[config.mk]
export PLATFORM = asap7
export DESIGN_NAME = mem_request_arbiter
export DESIGN_NICKNAME = d
export VERILOG_FILES = /design/src/rtl/mem_request_arbiter.sv
export SDC_FILE = /design/constraint.sdc
export NUM_CORES = 1
export LEC_CHECK = 0
export BUFFER_PORTS_ARGS = -buffer_cell BUFx2_ASAP7_75t_R
export CELL_PAD_IN_SITES_DETAIL_PLACEMENT = 1
export CELL_PAD_IN_SITES_GLOBAL_PLACEMENT = 1
export CORE_MARGIN = 1.5
export CORE_UTILIZATION = 40
export CORNER = BC
export CTS_CLUSTER_DIAMETER = 8
export CTS_CLUSTER_SIZE = 10
export DETAILED_ROUTE_END_ITERATION = 8
export PLACE_DENSITY_LB_ADDON = 0.1
export SYNTH_ARGS = -nofsm -noshare
export SYNTH_HDL_FRONTEND = slang
export SYNTH_SLANG_ARGS = --single-unit
export TNS_END_PERCENT = 20
[constraint.sdc]
# times in ps, capacitances in fF
create_clock -name clk100 -period 470 [get_ports clk100]
set_clock_uncertainty 15 [all_clocks]
set_input_delay 141 -clock clk100 [delete_from_list [all_inputs] [get_ports clk100]]
set_output_delay 141 -clock clk100 [all_outputs]
set_load 3 [all_outputs]
[src/rtl/mem_request_arbiter.sv]
// mem_request_arbiter: round-robin sharing of the SRAM command port between bucket/texture write and read FIFOs,
// with read tagging, in-order response routing and read-FIFO credits. Define TEXTURE_PRIORITY_EN for strict texture-read priority.
module mem_request_arbiter #(
  parameter int ADDR_W = 23,
  parameter int DATA_W = 16,
  parameter int RD_CREDITS = 16,
  parameter int MAX_OUTST = 8
) (
  input  logic clk100,
  input  logic rst_n,
  input  logic [ADDR_W+DATA_W-1:0] bw_data,
  input  logic bw_empty,
  output logic bw_pop,
  input  logic [ADDR_W-1:0] br_data,
  input  logic br_empty,
  output logic br_pop,
  input  logic [ADDR_W+DATA_W-1:0] tw_data,
  input  logic tw_empty,
  output logic tw_pop,
  input  logic [ADDR_W-1:0] tr_data,
  input  logic tr_empty,
  output logic tr_pop,
  input  logic br_rdfifo_pop,
  input  logic tr_rdfifo_pop,
  output logic cmd_valid,
  input  logic cmd_ready,
  output logic cmd_write,
  output logic [ADDR_W-1:0] cmd_addr,
  output logic [DATA_W-1:0] cmd_wdata,
  input  logic rsp_valid,
  input  logic [DATA_W-1:0] rsp_data,
  output logic [DATA_W-1:0] br_rd_data,
  output logic br_rd_push,
  output logic [DATA_W-1:0] tr_rd_data,
  output logic tr_rd_push,
  output logic rsp_err
);
  localparam int CW = $clog2(RD_CREDITS + 1);
  localparam int PW = $clog2(MAX_OUTST);
  logic [CW-1:0] brCredit, trCredit;
  logic [1:0] rrPtr, rrGrant, grant;
  logic [3:0] elig, rrElig;
  logic found, load, advance, tagFull, tagEmpty, tagPush, tagPop;
  logic tagMem [MAX_OUTST];
  logic [PW-1:0] tagWr, tagRd;
  logic [PW:0] tagCnt;
  logic [ADDR_W-1:0] selAddr;
  logic [DATA_W-1:0] selData, rdData;
  assign tagFull = tagCnt == (PW+1)'(MAX_OUTST);
  assign tagEmpty = tagCnt == '0;
  assign elig = {!tr_empty && trCredit != '0 && !tagFull, !tw_empty,
                 !br_empty && brCredit != '0 && !tagFull, !bw_empty};
`ifdef TEXTURE_PRIORITY_EN
  // Texture reads bypass the rotation and leave the pointer untouched.
  assign rrElig = {1'b0, elig[2:0]};
  assign grant = elig[3] ? 2'd3 : rrGrant;
  assign advance = !elig[3];
`else
  assign rrElig = elig;
  assign grant = rrGrant;
  assign advance = 1'b1;
`endif
  always_comb begin
    rrGrant = rrPtr;
    found = 1'b0;
    for (int i = 0; i < 4; i++) begin
      if (!found && rrElig[rrPtr + 2'(i)]) begin
        rrGrant = rrPtr + 2'(i);
        found = 1'b1;
      end
    end
  end
  // Pops are combinational: the FWFT head is consumed on the same edge that loads the command.
  assign load = rst_n && (!cmd_valid || cmd_ready) && |elig;
  assign bw_pop = load && grant == 2'd0;
  assign br_pop = load && grant == 2'd1;
  assign tw_pop = load && grant == 2'd2;
  assign tr_pop = load && grant == 2'd3;
  assign selAddr = grant == 2'd0 ? bw_data[ADDR_W-1:0] : grant == 2'd1 ? br_data :
                   grant == 2'd2 ? tw_data[ADDR_W-1:0] : tr_data;
  assign selData = grant == 2'd0 ? bw_data[ADDR_W +: DATA_W] : grant == 2'd2 ? tw_data[ADDR_W +: DATA_W] : '0;
  always_ff @(posedge clk100 or negedge rst_n) begin
    if (!rst_n) begin
      cmd_valid <= 1'b0;
      cmd_write <= 1'b0;
      cmd_addr <= '0;
      cmd_wdata <= '0;
      rrPtr <= '0;
    end else if (load) begin
      cmd_valid <= 1'b1;
      cmd_write <= !grant[0];
      cmd_addr <= selAddr;
      cmd_wdata <= selData;
      if (advance) rrPtr <= grant + 2'd1;
    end else if (cmd_ready) begin
      cmd_valid <= 1'b0;
    end
  end
  always_ff @(posedge clk100 or negedge rst_n) begin
    if (!rst_n) begin
      brCredit <= CW'(RD_CREDITS);
      trCredit <= CW'(RD_CREDITS);
    end else begin
      if (br_pop && !br_rdfifo_pop) brCredit <= brCredit - CW'(1);
      else if (!br_pop && br_rdfifo_pop && brCredit != CW'(RD_CREDITS)) brCredit <= brCredit + CW'(1);
      if (tr_pop && !tr_rdfifo_pop) trCredit <= trCredit - CW'(1);
      else if (!tr_pop && tr_rdfifo_pop && trCredit != CW'(RD_CREDITS)) trCredit <= trCredit + CW'(1);
    end
  end
  // Tag queue: 0 = bucket, 1 = texture; responses drain it in issue order.
  assign tagPush = br_pop || tr_pop;
  assign tagPop = rsp_valid && !tagEmpty;
  always_ff @(posedge clk100 or negedge rst_n) begin
    if (!rst_n) begin
      tagWr <= '0;
      tagRd <= '0;
      tagCnt <= '0;
    end else begin
      if (tagPush) tagWr <= tagWr + PW'(1);
      if (tagPop) tagRd <= tagRd + PW'(1);
      tagCnt <= tagCnt + (PW+1)'(tagPush) - (PW+1)'(tagPop);
    end
  end
  always_ff @(posedge clk100) begin
    if (tagPush) tagMem[tagWr] <= tr_pop;
  end
  always_ff @(posedge clk100 or negedge rst_n) begin
    if (!rst_n) begin
      br_rd_push <= 1'b0;
      tr_rd_push <= 1'b0;
      rdData <= '0;
      rsp_err <= 1'b0;
    end else begin
      br_rd_push <= tagPop && !tagMem[tagRd];
      tr_rd_push <= tagPop && tagMem[tagRd];
      if (rsp_valid) rdData <= rsp_data;
      if (rsp_valid && tagEmpty) rsp_err <= 1'b1;
    end
  end
  assign br_rd_data = rdData;
  assign tr_rd_data = rdData;
endmodule
======== Word-level counts from Yosys, hierarchy flattened ========
Memory sizes are Yosys's and may differ from the RTL's.
Cells that the tools add are included.
word-level totals
  output and inout port bits .............. 80
  memory bits (writable) .................. 8
  memories ................................ 1
  register bits after elaboration ......... 82
  word-level logic and storage cells ...... 113
  input bits .............................. 150
memory list
  name    words  bits a word  read ports  clocked after memory_dff  wr ports  RTL line  RTL
  tagMem  8      1            1           0                         1         44        logic tagMem [MAX_OUTST];
operators by class
  equality and inequality tests ........... 6
  magnitude comparators ................... 4
  $add $sub $neg .......................... 12
  reductions and logical operators ........ 49
  muxes and demuxes ....................... 27
operators with widths
  cell                                                  count
  two-way mux 23 bit                                    3
  two-way mux 16 bit                                    2
  logical AND 1 bit                                     23
  two-way mux 5 bit                                     4
  logical NOT 1 bit                                     16
  < comparator 2 x 3 -> 1 bit (second input constant)   4
  two-way mux 1 bit                                     11
  adder 5 x 1 -> 5 bit (second input constant)          2
  inequality test 5 bit (second input constant)         2
  nonzero test 5 bit                                    2
  subtractor 5 x 1 -> 5 bit (second input constant)     2
  binary-select mux 1 bit (select 2 bit)                4
  adder 3 x 1 -> 3 bit (second input constant)          2
  two-way mux 2 bit                                     3
  nonzero test 2 bit                                    3
  adder 2 x 1 -> 2 bit (second input constant)          2
  adder 2 bit (second input constant)                   2
  adder 4 x 1 -> 4 bit                                  1
  equality test 2 bit (second input constant)           2
  equality test 4 bit (second input constant)           1
  logical NOT 4 bit                                     1
  OR reduction 4 bit                                    1
  subtractor 4 x 1 -> 4 bit                             1
  equality test 2 x 1 -> 1 bit (second input constant)  1
  2 further kinds                                       3

======== Logic depth before layout (Yosys ltp) ========
Gate-level depths: netlist of run 1.
  word-level depth ........................ 22
  gate-level depth with buffers ........... 15
  depth with buffers taken out ............ 13

======== Worst setup path before layout of run 1 ========
OpenSTA, ideal clock, no wires.
  path kind ............................... input to output
  start ................................... in tr_empty
  end ..................................... out bw_pop
  data required time ...................... 314.0 ps
  path buffers ............................ 3
  data arrival time ....................... 293.0 ps
  stages .................................. 7
  setup slack ............................. 21.0 ps
  path through ............................ AOI221x1 AO21x1 OAI21x1 BUFx6f BUFx6f BUFx2 AND3x1
between the ends
  cells in the longest elaborated chain, start to end .. 17
  elaborated cells on any way between the ends .. 27
  those cells by class .................... mux (14); reduce/logical (13)
RTL lines
  item                                     RTL line  RTL
  start, declared                          21        input logic tr_empty,
  logical NOT 1 bit (*)                    51        assign elig = {!tr_empty && trCredit != '0 && !tagFull, !tw_empty,
  logical AND 1 bit (*) (2 in series)      51
  binary-select mux 1 bit (select 2 bit)   67        if (!found && rrElig[rrPtr + 2'(i)]) begin
  two-way mux 1 bit (implied by the code)  67
  two-way mux 1 bit                        67
  logical NOT 1 bit                        67
  logical AND 1 bit                        67
  two-way mux 1 bit                        67
  logical NOT 1 bit                        67
  logical AND 1 bit                        67
  two-way mux 1 bit                        67
  logical NOT 1 bit                        67
  logical AND 1 bit                        67
  two-way mux 2 bit                        67
  logical NOT 2 bit                        75        assign bw_pop = load && grant == 2'd0;
  logical AND 1 bit (*)                    75
  end, declared                            13        output logic bw_pop,
Mark *: on every way between the ends. The rest lies on a longest branch, timed or not. The select of a mux whose other input is x is not followed.

======== Worst setup path in the final report of run 1 ========
  start ................................... in tw_empty
  end ..................................... out bw_pop
between the ends
  cells in the longest elaborated chain, start to end .. 15
  elaborated cells on any way between the ends .. 25
  those cells by class .................... mux (14); reduce/logical (11)
RTL lines
  item                                     RTL line  RTL
  start, declared                          18        input logic tw_empty,
  logical NOT 1 bit (*)                    51
  binary-select mux 1 bit (select 2 bit)   67
  two-way mux 1 bit (implied by the code)  67
  two-way mux 1 bit                        67
  logical NOT 1 bit                        67
  logical AND 1 bit                        67
  two-way mux 1 bit                        67
  logical NOT 1 bit                        67
  logical AND 1 bit                        67
  two-way mux 1 bit                        67
  logical NOT 1 bit                        67
  logical AND 1 bit                        67
  two-way mux 2 bit                        67
  logical NOT 2 bit                        75
  logical AND 1 bit (*)                    75
Marked as above.

==> out/metrics.cfg, run 1 <==
[run_status]
status = completed

[routing]
drt-pass1-iter-count = 4
ant_nets = 0
wl_m2_um = 887
drc = 0
wl_m3_um = 1060
dr_total_vias = 6641
wire_per_inst_um = 2.39
wl_m4_um = 211
totalWireLength_um = 2310
via_per_inst = 6.87
drtIter0Drc = 161

[yosys]
synth.avg_cell_area_um2 = 0.140
synth_warnings = 1
yosysSeqAreaShare = 0.410
synth.distinct_cells = 46
netlist_area_um2 = 80.6
ys_ff_latch = 89
postSynthCellCount = 577

[worst_setup_path]
path_delay_family = simple AND/OR/NAND/NOR gates
required_ps = 314
cp-startpoint = tw_empty
slowest_stage = OR3x1
cp_cell_sequence = BUFx2 -> NAND2x1 -> NOR2x1 -> OR3x1 -> NAND3x2 -> AND3x1 -> BUFx2
crit_arrival_ps = 301
startpoint_type = input pin
worstSetupEndpointType = primary output
cpMostUsedCell = BUFx2
cp_num_buf_inv = 2
critPathKind = input pin to primary output
cp_max_fo = 12
cpPeakStageDelay_ps = 35
worstReg2RegStart = tagCnt[3]

[power_and_ir_drop]
powerDensity_nw_per_um2 = 15900
peakVddDrop_v = 0.00351
p_leak_nw = 49.7

[grt]
grt_pass1_vias = 6371
grt_max_degree = 82
grt_pass1_wl_um = 3550
grt.overflow.total = 0
track_usage = 0.0933

[clock_network]
post_cts_resized = 0
htree_num_levels = 3
cts-root-buf = BUFx4
cts_tree = built
clockBufferDepth = 2
numCtsBuffers = 9
clkSinkCount = 89
insertion_delay_ps = 49
post-cts-setup-buffers = 0
path_clk_slew_ps = 22
holdBufCountCts = 0

[die]
die_h_um = 17.2
placementRows = 52
die_x_um = 17.2
die_area_um2 = 296
io_pins = 230
initial_core_util = 0.406
coreArea_um2 = 199

[worst_hold_path]
min_from = tagMem[3]
hp-class = flop to flop

[cells_and_area]
nets = 1013
layout_commonest_cell = BUFx2
final_core_util = 0.513
diodes = 0
layout.cells.non_filler = 967
layout_common_cells = BUFx2, INVx1, DFFASRHQNx1, TIEHIx1, AO21x1
area_growth_pct = 26.5
layout-drive-gt1-share = 0.477

[placed_design]
dpl.cell_count = 951
hpwlAfterDp_um = 1840
portBuffers = 229
place_congestion = 0.579

[sta]
finalSetupViolCount = 0
fin_tns_setup_ps = 0
maxSlewViolCount = 0
post-route-period-util = 0.972
slew_headroom = 0.623
worst_slew_pin_slew_ps = 121
finalHoldViolations = 0
max_clock_freq_ghz = 2.19
finalCriticalPeriod_ps = 457
rsz0062_at_grt = false

[flow_run]
max_cap_violations = 0

## cell families (layout without fill, tap and decap cells)
group / after synthesis / count (layout) / synth area share
flip-flops: 89 / 89 / 0.410
other: 1 / 81 / 0.000543
XOR/XNOR: 13 / 13 / 0.0264
buffers and inverters: 151 / 357 / 0.119
AND/OR/NAND/NOR: 151 / 151 / 0.182
AO/OA/AOI/OAI: 167 / 167 / 0.249
adder cells (fa/ha/maj): 5 / 5 / 0.0127
## metal layers
layer	GRT usage	vias up	part of all wire
M2	0.212	3572	0.38
M6	0	2	0
M3	0.176	480	0.46
M5	0.0407	2	0.067
M1	-	2432	-
M4	0.0298	153	0.091
M7	0	-	0
## worst paths after layout
check / end / slack [ps] / cells past startpoint
setup / recovery: bw_pop / 13 / 7
hold / removal: tagMem[3] / 22 / 1
setup reg to reg: trCredit[3] / 90 / 13
hold reg to reg: tagMem[3] / 22 / 1
max in group asynchronous: brCredit[4] / 283 / 2
min in group asynchronous: cmd_addr[3] / 101 / 2
## final cells by class
type / instances / area [µm²]
Fill cell: 1482 / 96.8
Multi-Input combinational cell: 336 / 37.9
Sequential cell: 89 / 33.0
Timing Repair Buffer: 245 / 18.2
Inverter: 96 / 4.34
Tie cell: 81 / 3.54
Tap cell: 104 / 3.03
Clock buffer: 11 / 1.11
Clock inverter: 5 / 0.685
## power by group
group / switching [W] / leakage (nW) / total, W / internal (W)
Sequential: 0.000109 / 10.5 / 0.000546 / 0.000438
Clock: 0.000107 / 1.19 / 0.000169 / 0.0000619
Combinational: 0.000454 / 37.9 / 0.000900 / 0.000446
## state kept, by name, indices dropped and copies added, names as in the netlist
signal      cells
cmd_wdata      16
trCredit        5
tagWr           3
tagMem          8
cmd_addr       23
tagRd           3
tagCnt          4
rrPtr           2
br_rd_push      1
tr_rd_push      1
br_rd_data     16
rsp_err         1
cmd_valid       1
brCredit        5
## through the flow
| stage | setup slack, ps | hold slack, ps | instance area, µm² | total power (W) |
|---|---|---|---|---|
| 2_1_floorplan | 21.0 | 20.3 | 84.1 | 0.00130 |
| 3_3_place_gp | 17.4 | 21.5 | 100 | 0.00145 |
| 3_5_place_dp | 15.3 | 22.2 | 100 | 0.00146 |
| 4_1_cts | 15.3 | 22.4 | 102 | 0.00162 |
| 5_1_grt | 8.31 | 23.3 | 102 | 0.00168 |
| 6_report | 13.3 | 22.3 | 102 | 0.00161 |
## synthesized netlist by cell type, drive strengths merged
master     count  share of area
DFFHQN         8          0.029
OR3            8         0.0089
AND5           1         0.0014
BUF           55          0.065
FA             5          0.013
OR5            5         0.0072
AOI211         1         0.0022
AND4          32          0.045
OAI22         16          0.029
AND3          13          0.016
XOR2           3         0.0063
XNOR2         10          0.020
NOR2          30          0.033
AOI221         2         0.0051
NAND2         19          0.022
OA31           3         0.0081
OA211          5         0.0072
AOI21         22          0.032
AO221          4         0.0078
NAND3          1         0.0036
DFFASRHQN     81           0.38
AO21          72          0.082
OAI21          5         0.0072
OR2            2         0.0022
TIEHI          1        0.00054
OA22           1         0.0018
OA21          13          0.016
OA222         23          0.050
AND2          37          0.040
OR4            3         0.0040
INV           96          0.054
Power figures use the tool's default switching activity.
==> run 2, diff against run 1 <==
Settings changed: REMOVE_ABC_BUFFERS set to 1.
==> run 2 against run 1 <==
Count of clock-buffer cells in the layout is the same. Setup slack better by 14 ps. Non-clock buffer count shrank 4. Sequential share of layout area grew 0.12 points. Critical path depth stayed put. Sequential power about the same. Die area did not move. Wire length decreased by 1.1%. Global-route usage fell by 0.12 points. Hold slack worse by 0.45 ps. Clock power about the same. Via count grew 1.1%. Critical path type unchanged. Largest cell class unchanged.
==> out/metrics.cfg, run 2 (same netlist as run 1, synthesis figures left out) <==
[run_status]
status = completed

[routing]
drtIter0Drc = 149  ; -7.5%
drc = 0  ; unchanged
dr_total_vias = 6714  ; +1.1%
wire_per_inst_um = 2.37  ; -0.67%
ant_nets = 0  ; unchanged
drt-pass1-iter-count = 4  ; unchanged
via_per_inst = 6.97  ; +1.5%
totalWireLength_um = 2290  ; -1.1%

[sta]
finalCriticalPeriod_ps = 443  ; -13.7 ps
worst_slew_pin_slew_ps = 160  ; +39.5 ps
finalHoldViolations = 0  ; unchanged
max_clock_freq_ghz = 2.26  ; +3.1%
finalSetupViolCount = 0  ; unchanged
rsz0062_at_grt = false
slew_headroom = 0.499  ; -0.123
post-route-period-util = 0.942  ; -0.0292
maxSlewViolCount = 0  ; unchanged

[placed_design]
portBuffers = 229  ; unchanged
place_congestion = 0.577  ; -0.29%
place_area_um2 = 99.7  ; -0.41%
hpwlAfterDp_um = 1810  ; -1.4%

[clock_network]
insertion_delay_ps = 50  ; about the same
cts-root-buf = BUFx4
cts_tree = built
clockBufferDepth = 2  ; unchanged
path_clk_slew_ps = 21  ; about the same
numCtsBuffers = 9  ; unchanged
htree_num_levels = 3  ; unchanged
post_cts_resized = 0  ; unchanged
clkSinkCount = 89  ; unchanged
post-cts-setup-buffers = 0  ; unchanged
holdBufCountCts = 0  ; unchanged

[cells_and_area]
diodes = 0  ; unchanged
area_growth_pct = 26.0
layout_common_cells = BUFx2, INVx1, DFFASRHQNx1, TIEHIx1, AO21x1
nets = 1009  ; -0.39%
seqCellArea_um2 = 33.0  ; unchanged
largest_reg_flops = 23  ; unchanged
postLayoutCellArea_um2 = 102  ; -0.36%
regMostFlops = cmd_addr
num-fill-cells = 1444  ; -2.6%
layout_commonest_cell = BUFx2
layout-drive-gt1-share = 0.475  ; -0.00243
final_core_util = 0.511  ; -0.00184
multiInputGateArea_um2 = 37.9  ; unchanged

[die]
die_x_um = 17.2  ; unchanged
initial_core_util = 0.406  ; unchanged
die_h_um = 17.2  ; unchanged
placementRows = 52  ; unchanged
io_pins = 230  ; unchanged
die_area_um2 = 296  ; unchanged
coreArea_um2 = 199  ; unchanged

[grt]
grt_pass1_vias = 6432  ; +0.96%
track_usage = 0.0920  ; -0.00124
grt.overflow.total = 0  ; unchanged
grt_max_degree = 82  ; unchanged
grt_pass1_wl_um = 3510  ; -1.2%

[worst_setup_path]
worstSetupEndpointType = primary output
required_ps = 314  ; about the same
critPathKind = input pin to primary output
cp_max_fo = 8  ; -4
startpoint_type = input pin
crit_arrival_ps = 287  ; -14 ps

[power_and_ir_drop]
p_leak_nw = 49.3  ; -0.78%
powerDensity_nw_per_um2 = 15900  ; +0.19%
total_power_w = 0.00161  ; -0.16%
peakVddDrop_v = 0.00385  ; +9.7%

[flow_run]
max_cap_violations = 0  ; unchanged

[worst_hold_path]
hp-class = flop to flop

run 2: cell count changes in the layout (fill, tap and decap cells not counted), sizes merged:
cell / before / now
BUF: 256 / 252
run 2: critical path, stage by stage:
cell and delay [ps]:
BUFx2 15, NAND2x1 19, NOR2x1 11, OR3x1 34, NAND3x2 25, AND3x1 21, BUFx2 18
run 2: worst paths after layout:
kind	startpoint	end	slack (ps)	cells after the start
setup / recovery	tw_empty	bw_pop	27	7
hold / removal	tagMem[3]	tagMem[3]	22	1
setup reg to reg	tagCnt[3]	trCredit[3]	83	13
hold reg to reg	tagMem[3]	tagMem[3]	22	1
max in group asynchronous	rst_n	trCredit[4]	275	2
min in group asynchronous	rst_n	cmd_addr[0]	87	2
run 2: layout make-up:
type                            instances  area share
Timing Repair Buffer                  241       0.175
Tie cell                               81      0.0349
Multi-Input combinational cell        336       0.373
Clock buffer                           11      0.0115
Tap cell                              104      0.0299
Inverter                               96      0.0428
Clock inverter                          5     0.00661
Sequential cell                        89       0.325
run 2: metal layers:
metal  GRT usage  vias to the layer above  routed length, µm
M7             0                        -                  0
M6             0                        0                  0
M5        0.0480                        2                195
M4        0.0306                      200                186
M3         0.179                      445               1080
M2         0.195                     3644                829
M1             -                     2423                  -
run 2: metrics by stage:
| step | setup slack [ps] | setup TNS (ps) | instances | hold slack (ps) |
|---|---|---|---|---|
| finish | 27.1 | 0 | 963 | 21.8 |
| global route | 23.1 | 0 | 963 | 23.3 |
| CTS | 27.8 | 0 | 963 | 22.5 |
| detailed placement | 22.2 | 0 | 947 | 22.0 |
| global placement | 32.0 | 0 | 947 | 21.8 |
| floorplan | -58.0 | -207 | 602 | 20.3 |
run 2: power breakdown:
group,internal (W),switching [W]
registers,0.000438,0.000109
clock network,0.0000659,0.000104
logic,0.000441,0.000454
==> run 3, diff against run 2 <==
Settings changed: CELL_PAD_IN_SITES_DETAIL_PLACEMENT 1 to unset, CELL_PAD_IN_SITES_GLOBAL_PLACEMENT 1 to unset, CORE_ASPECT_RATIO set to 1.2, CORE_UTILIZATION 40 to 52, PLACE_DENSITY set to 0.83, PLACE_DENSITY_LB_ADDON 0.1 to unset.
==> run 3 against run 2 <==
Flip-flop and latch count is the same. Setup slack lost 0.55 ps. Core utilization up 15 points. Count of clock-buffer cells in the layout rose by 4. Non-clock buffer count down 1. Die area is 19% lower. Final cell count decreased by 0.52%. Combinational power fell by 0.8%. Largest power group unchanged. Fmax decreased by 0.12%. First-iteration DRC count increased by 17%.
==> out/metrics.cfg, run 3 (same netlist as run 1, synthesis figures left out) <==
[run_status]
status = completed

[clock_network]
clockBufferDepth = 2  ; unchanged
path_clk_slew_ps = 18  ; -3 ps
clkSinkCount = 89  ; unchanged
cts_tree = built
post_cts_resized = 0  ; unchanged
numCtsBuffers = 9  ; unchanged
cts-root-buf = BUFx4
insertion_delay_ps = 48  ; -2 ps
htree_num_levels = 3  ; unchanged
post-cts-setup-buffers = 0  ; unchanged
holdBufCountCts = 0  ; unchanged

[cells_and_area]
largest_reg_flops = 23  ; unchanged
layout.cells.non_filler = 958  ; -0.52%
layout_commonest_cell = BUFx2
area_growth_pct = 25.2
regMostFlops = cmd_addr
layout_common_cells = BUFx2, INVx1, DFFASRHQNx1, TIEHIx1, AO21x1
diodes = 0  ; unchanged
seqCellArea_um2 = 33.0  ; unchanged
multiInputGateArea_um2 = 37.9  ; unchanged
num-fill-cells = 867  ; -40%
final_core_util = 0.659  ; +0.148
postLayoutCellArea_um2 = 101  ; -0.60%
nets = 1008  ; -0.099%
layout-drive-gt1-share = 0.474  ; -0.000612

[die]
die_x_um = 14.4  ; -16%
placementRows = 50  ; -3.8%
coreArea_um2 = 153  ; -23%
io_pins = 230  ; unchanged
die_area_um2 = 239  ; -19%
initial_core_util = 0.526  ; +0.121
die_h_um = 16.6  ; -3.2%

[routing]
wl_m2_um = 651  ; -21%
drtIter0Drc = 174  ; +17%
ant_nets = 0  ; unchanged
drc = 0  ; unchanged
wl_m3_um = 1040  ; -3.7%
totalWireLength_um = 2120  ; -7.4%
wl_m4_um = 205  ; +10%
drt-pass1-iter-count = 4  ; unchanged
dr_total_vias = 6661  ; -0.79%
via_per_inst = 6.95  ; -0.27%
wire_per_inst_um = 2.21  ; -6.9%

[power_and_ir_drop]
peakVddDrop_v = 0.00410  ; +6.6%
powerDensity_nw_per_um2 = 15800  ; -0.80%
p_leak_nw = 48.9  ; -0.69%

[worst_hold_path]
min_from = tagMem[3]
hp-class = flop to flop

[placed_design]
place_area_um2 = 99.5  ; -0.20%
dpl.cell_count = 942  ; -0.53%
portBuffers = 229  ; unchanged
hpwlAfterDp_um = 1680  ; -7.3%
place_congestion = 0.572  ; -0.88%

[grt]
track_usage = 0.105  ; +0.0134
grt_pass1_vias = 6214  ; -3.4%
grt.overflow.total = 0  ; unchanged
grt_pass1_wl_um = 3240  ; -7.7%
grt_max_degree = 77  ; -6.1%

[sta]
fin_tns_setup_ps = 0  ; unchanged
rsz0062_at_grt = false
finalCriticalPeriod_ps = 443  ; +0.550 ps
finalHoldViolations = 0  ; unchanged
worst_slew_pin_slew_ps = 175  ; +15.0 ps
finalSetupViolCount = 0  ; unchanged
post-route-period-util = 0.944  ; +0.00117
max_clock_freq_ghz = 2.25  ; -0.12%
maxSlewViolCount = 0  ; unchanged
slew_headroom = 0.452  ; -0.0470

[worst_setup_path]
slowest_stage = OR3x1
cp-startpoint = tw_empty
required_ps = 314  ; about the same
cp_max_fo = 8  ; unchanged
crit_arrival_ps = 287  ; about the same
cp_cell_sequence = BUFx2 -> NAND2x1 -> NOR2x1 -> OR3x1 -> NAND3x2 -> AND3x1 -> BUFx2
cpMostUsedCell = BUFx2
startpoint_type = input pin
cpPeakStageDelay_ps = 32  ; -2 ps
cp_num_buf_inv = 2  ; unchanged
critPathKind = input pin to primary output
path_delay_family = simple AND/OR/NAND/NOR gates
reg2reg_slack_ps = 69  ; -14 ps
worstSetupEndpointType = primary output
worstReg2RegStart = tagCnt[3]

[flow_run]
max_cap_violations = 0  ; unchanged

==> run 3: changes by cell type in the layout (fill, tap and decap cells not counted) <==
| cell | previous run | this run |
|---|---|---|
| BUFx2 | 230 | 235 |
| CKINVDCx5p33 | 1 | 0 |
| BUFx3 | 11 | 10 |
| BUFx8 | 1 | 0 |
| INVx5 | 2 | 0 |
| INVx3 | 2 | 1 |
==> run 3: worst register-to-register path, delay by kind of cell, from the launching register on <==
| family | cells | stage delay (ps) |
|---|---|---|
| flops | 1 | 72 |
| buf+inv | 5 | 81 |
| simple gates | 4 | 121 |
| compound gates | 2 | 44 |
| fa+ha+maj | 2 | 46 |
| xor+xnor | 1 | 17 |
==> run 3: layout make-up <==
type                       instances  share of cell area
clock buffer                      15              0.0134
clock inverter                     1            0.000723
inverter                          96              0.0431
multi-input combinational        336               0.376
sequential                        89               0.327
tap                              100              0.0289
tie                               81              0.0351
timing repair buffer             240               0.176
==> run 3: metal layers <==
| layer | vias to the layer above | part of all wire | GRT usage |
|---|---|---|---|
| M7 | - | 0 | 0 |
| M2 | 3478 | 0.31 | 0.212 |
| M5 | 2 | 0.11 | 0.0707 |
| M6 | 2 | 0 | 0 |
| M1 | 2420 | - | - |
| M4 | 207 | 0.097 | 0.0199 |
| M3 | 552 | 0.49 | 0.214 |
==> run 3: path summary, 6_finish.rpt <==
kind,cells after the start,end
setup / recovery,7,bw_pop
hold / removal,1,tagMem[3]
setup reg to reg,14,brCredit[3]
hold reg to reg,1,tagMem[3]
max in group asynchronous,2,tagWr[1]
min in group asynchronous,1,trCredit[1]
==> run 3: stage by stage <==
stage	hold slack (ps)	setup slack, ps	power, W
floorplan	20.3	-58.0	0.00123
global route	23.2	20.1	0.00164
detailed placement	21.8	6.57	0.00144
finish	22.1	26.5	0.00159
global placement	21.2	21.5	0.00143
CTS	21.9	27.9	0.00159
==> run 3: report_power, final <==
part | internal (W) | leakage [nW] | switching (W)
clock network | 0.0000631 | 0.995 | 0.0000909
logic | 0.000441 | 37.4 | 0.000447
registers | 0.000439 | 10.5 | 0.000109
total | 0.000943 | 48.9 | 0.000647
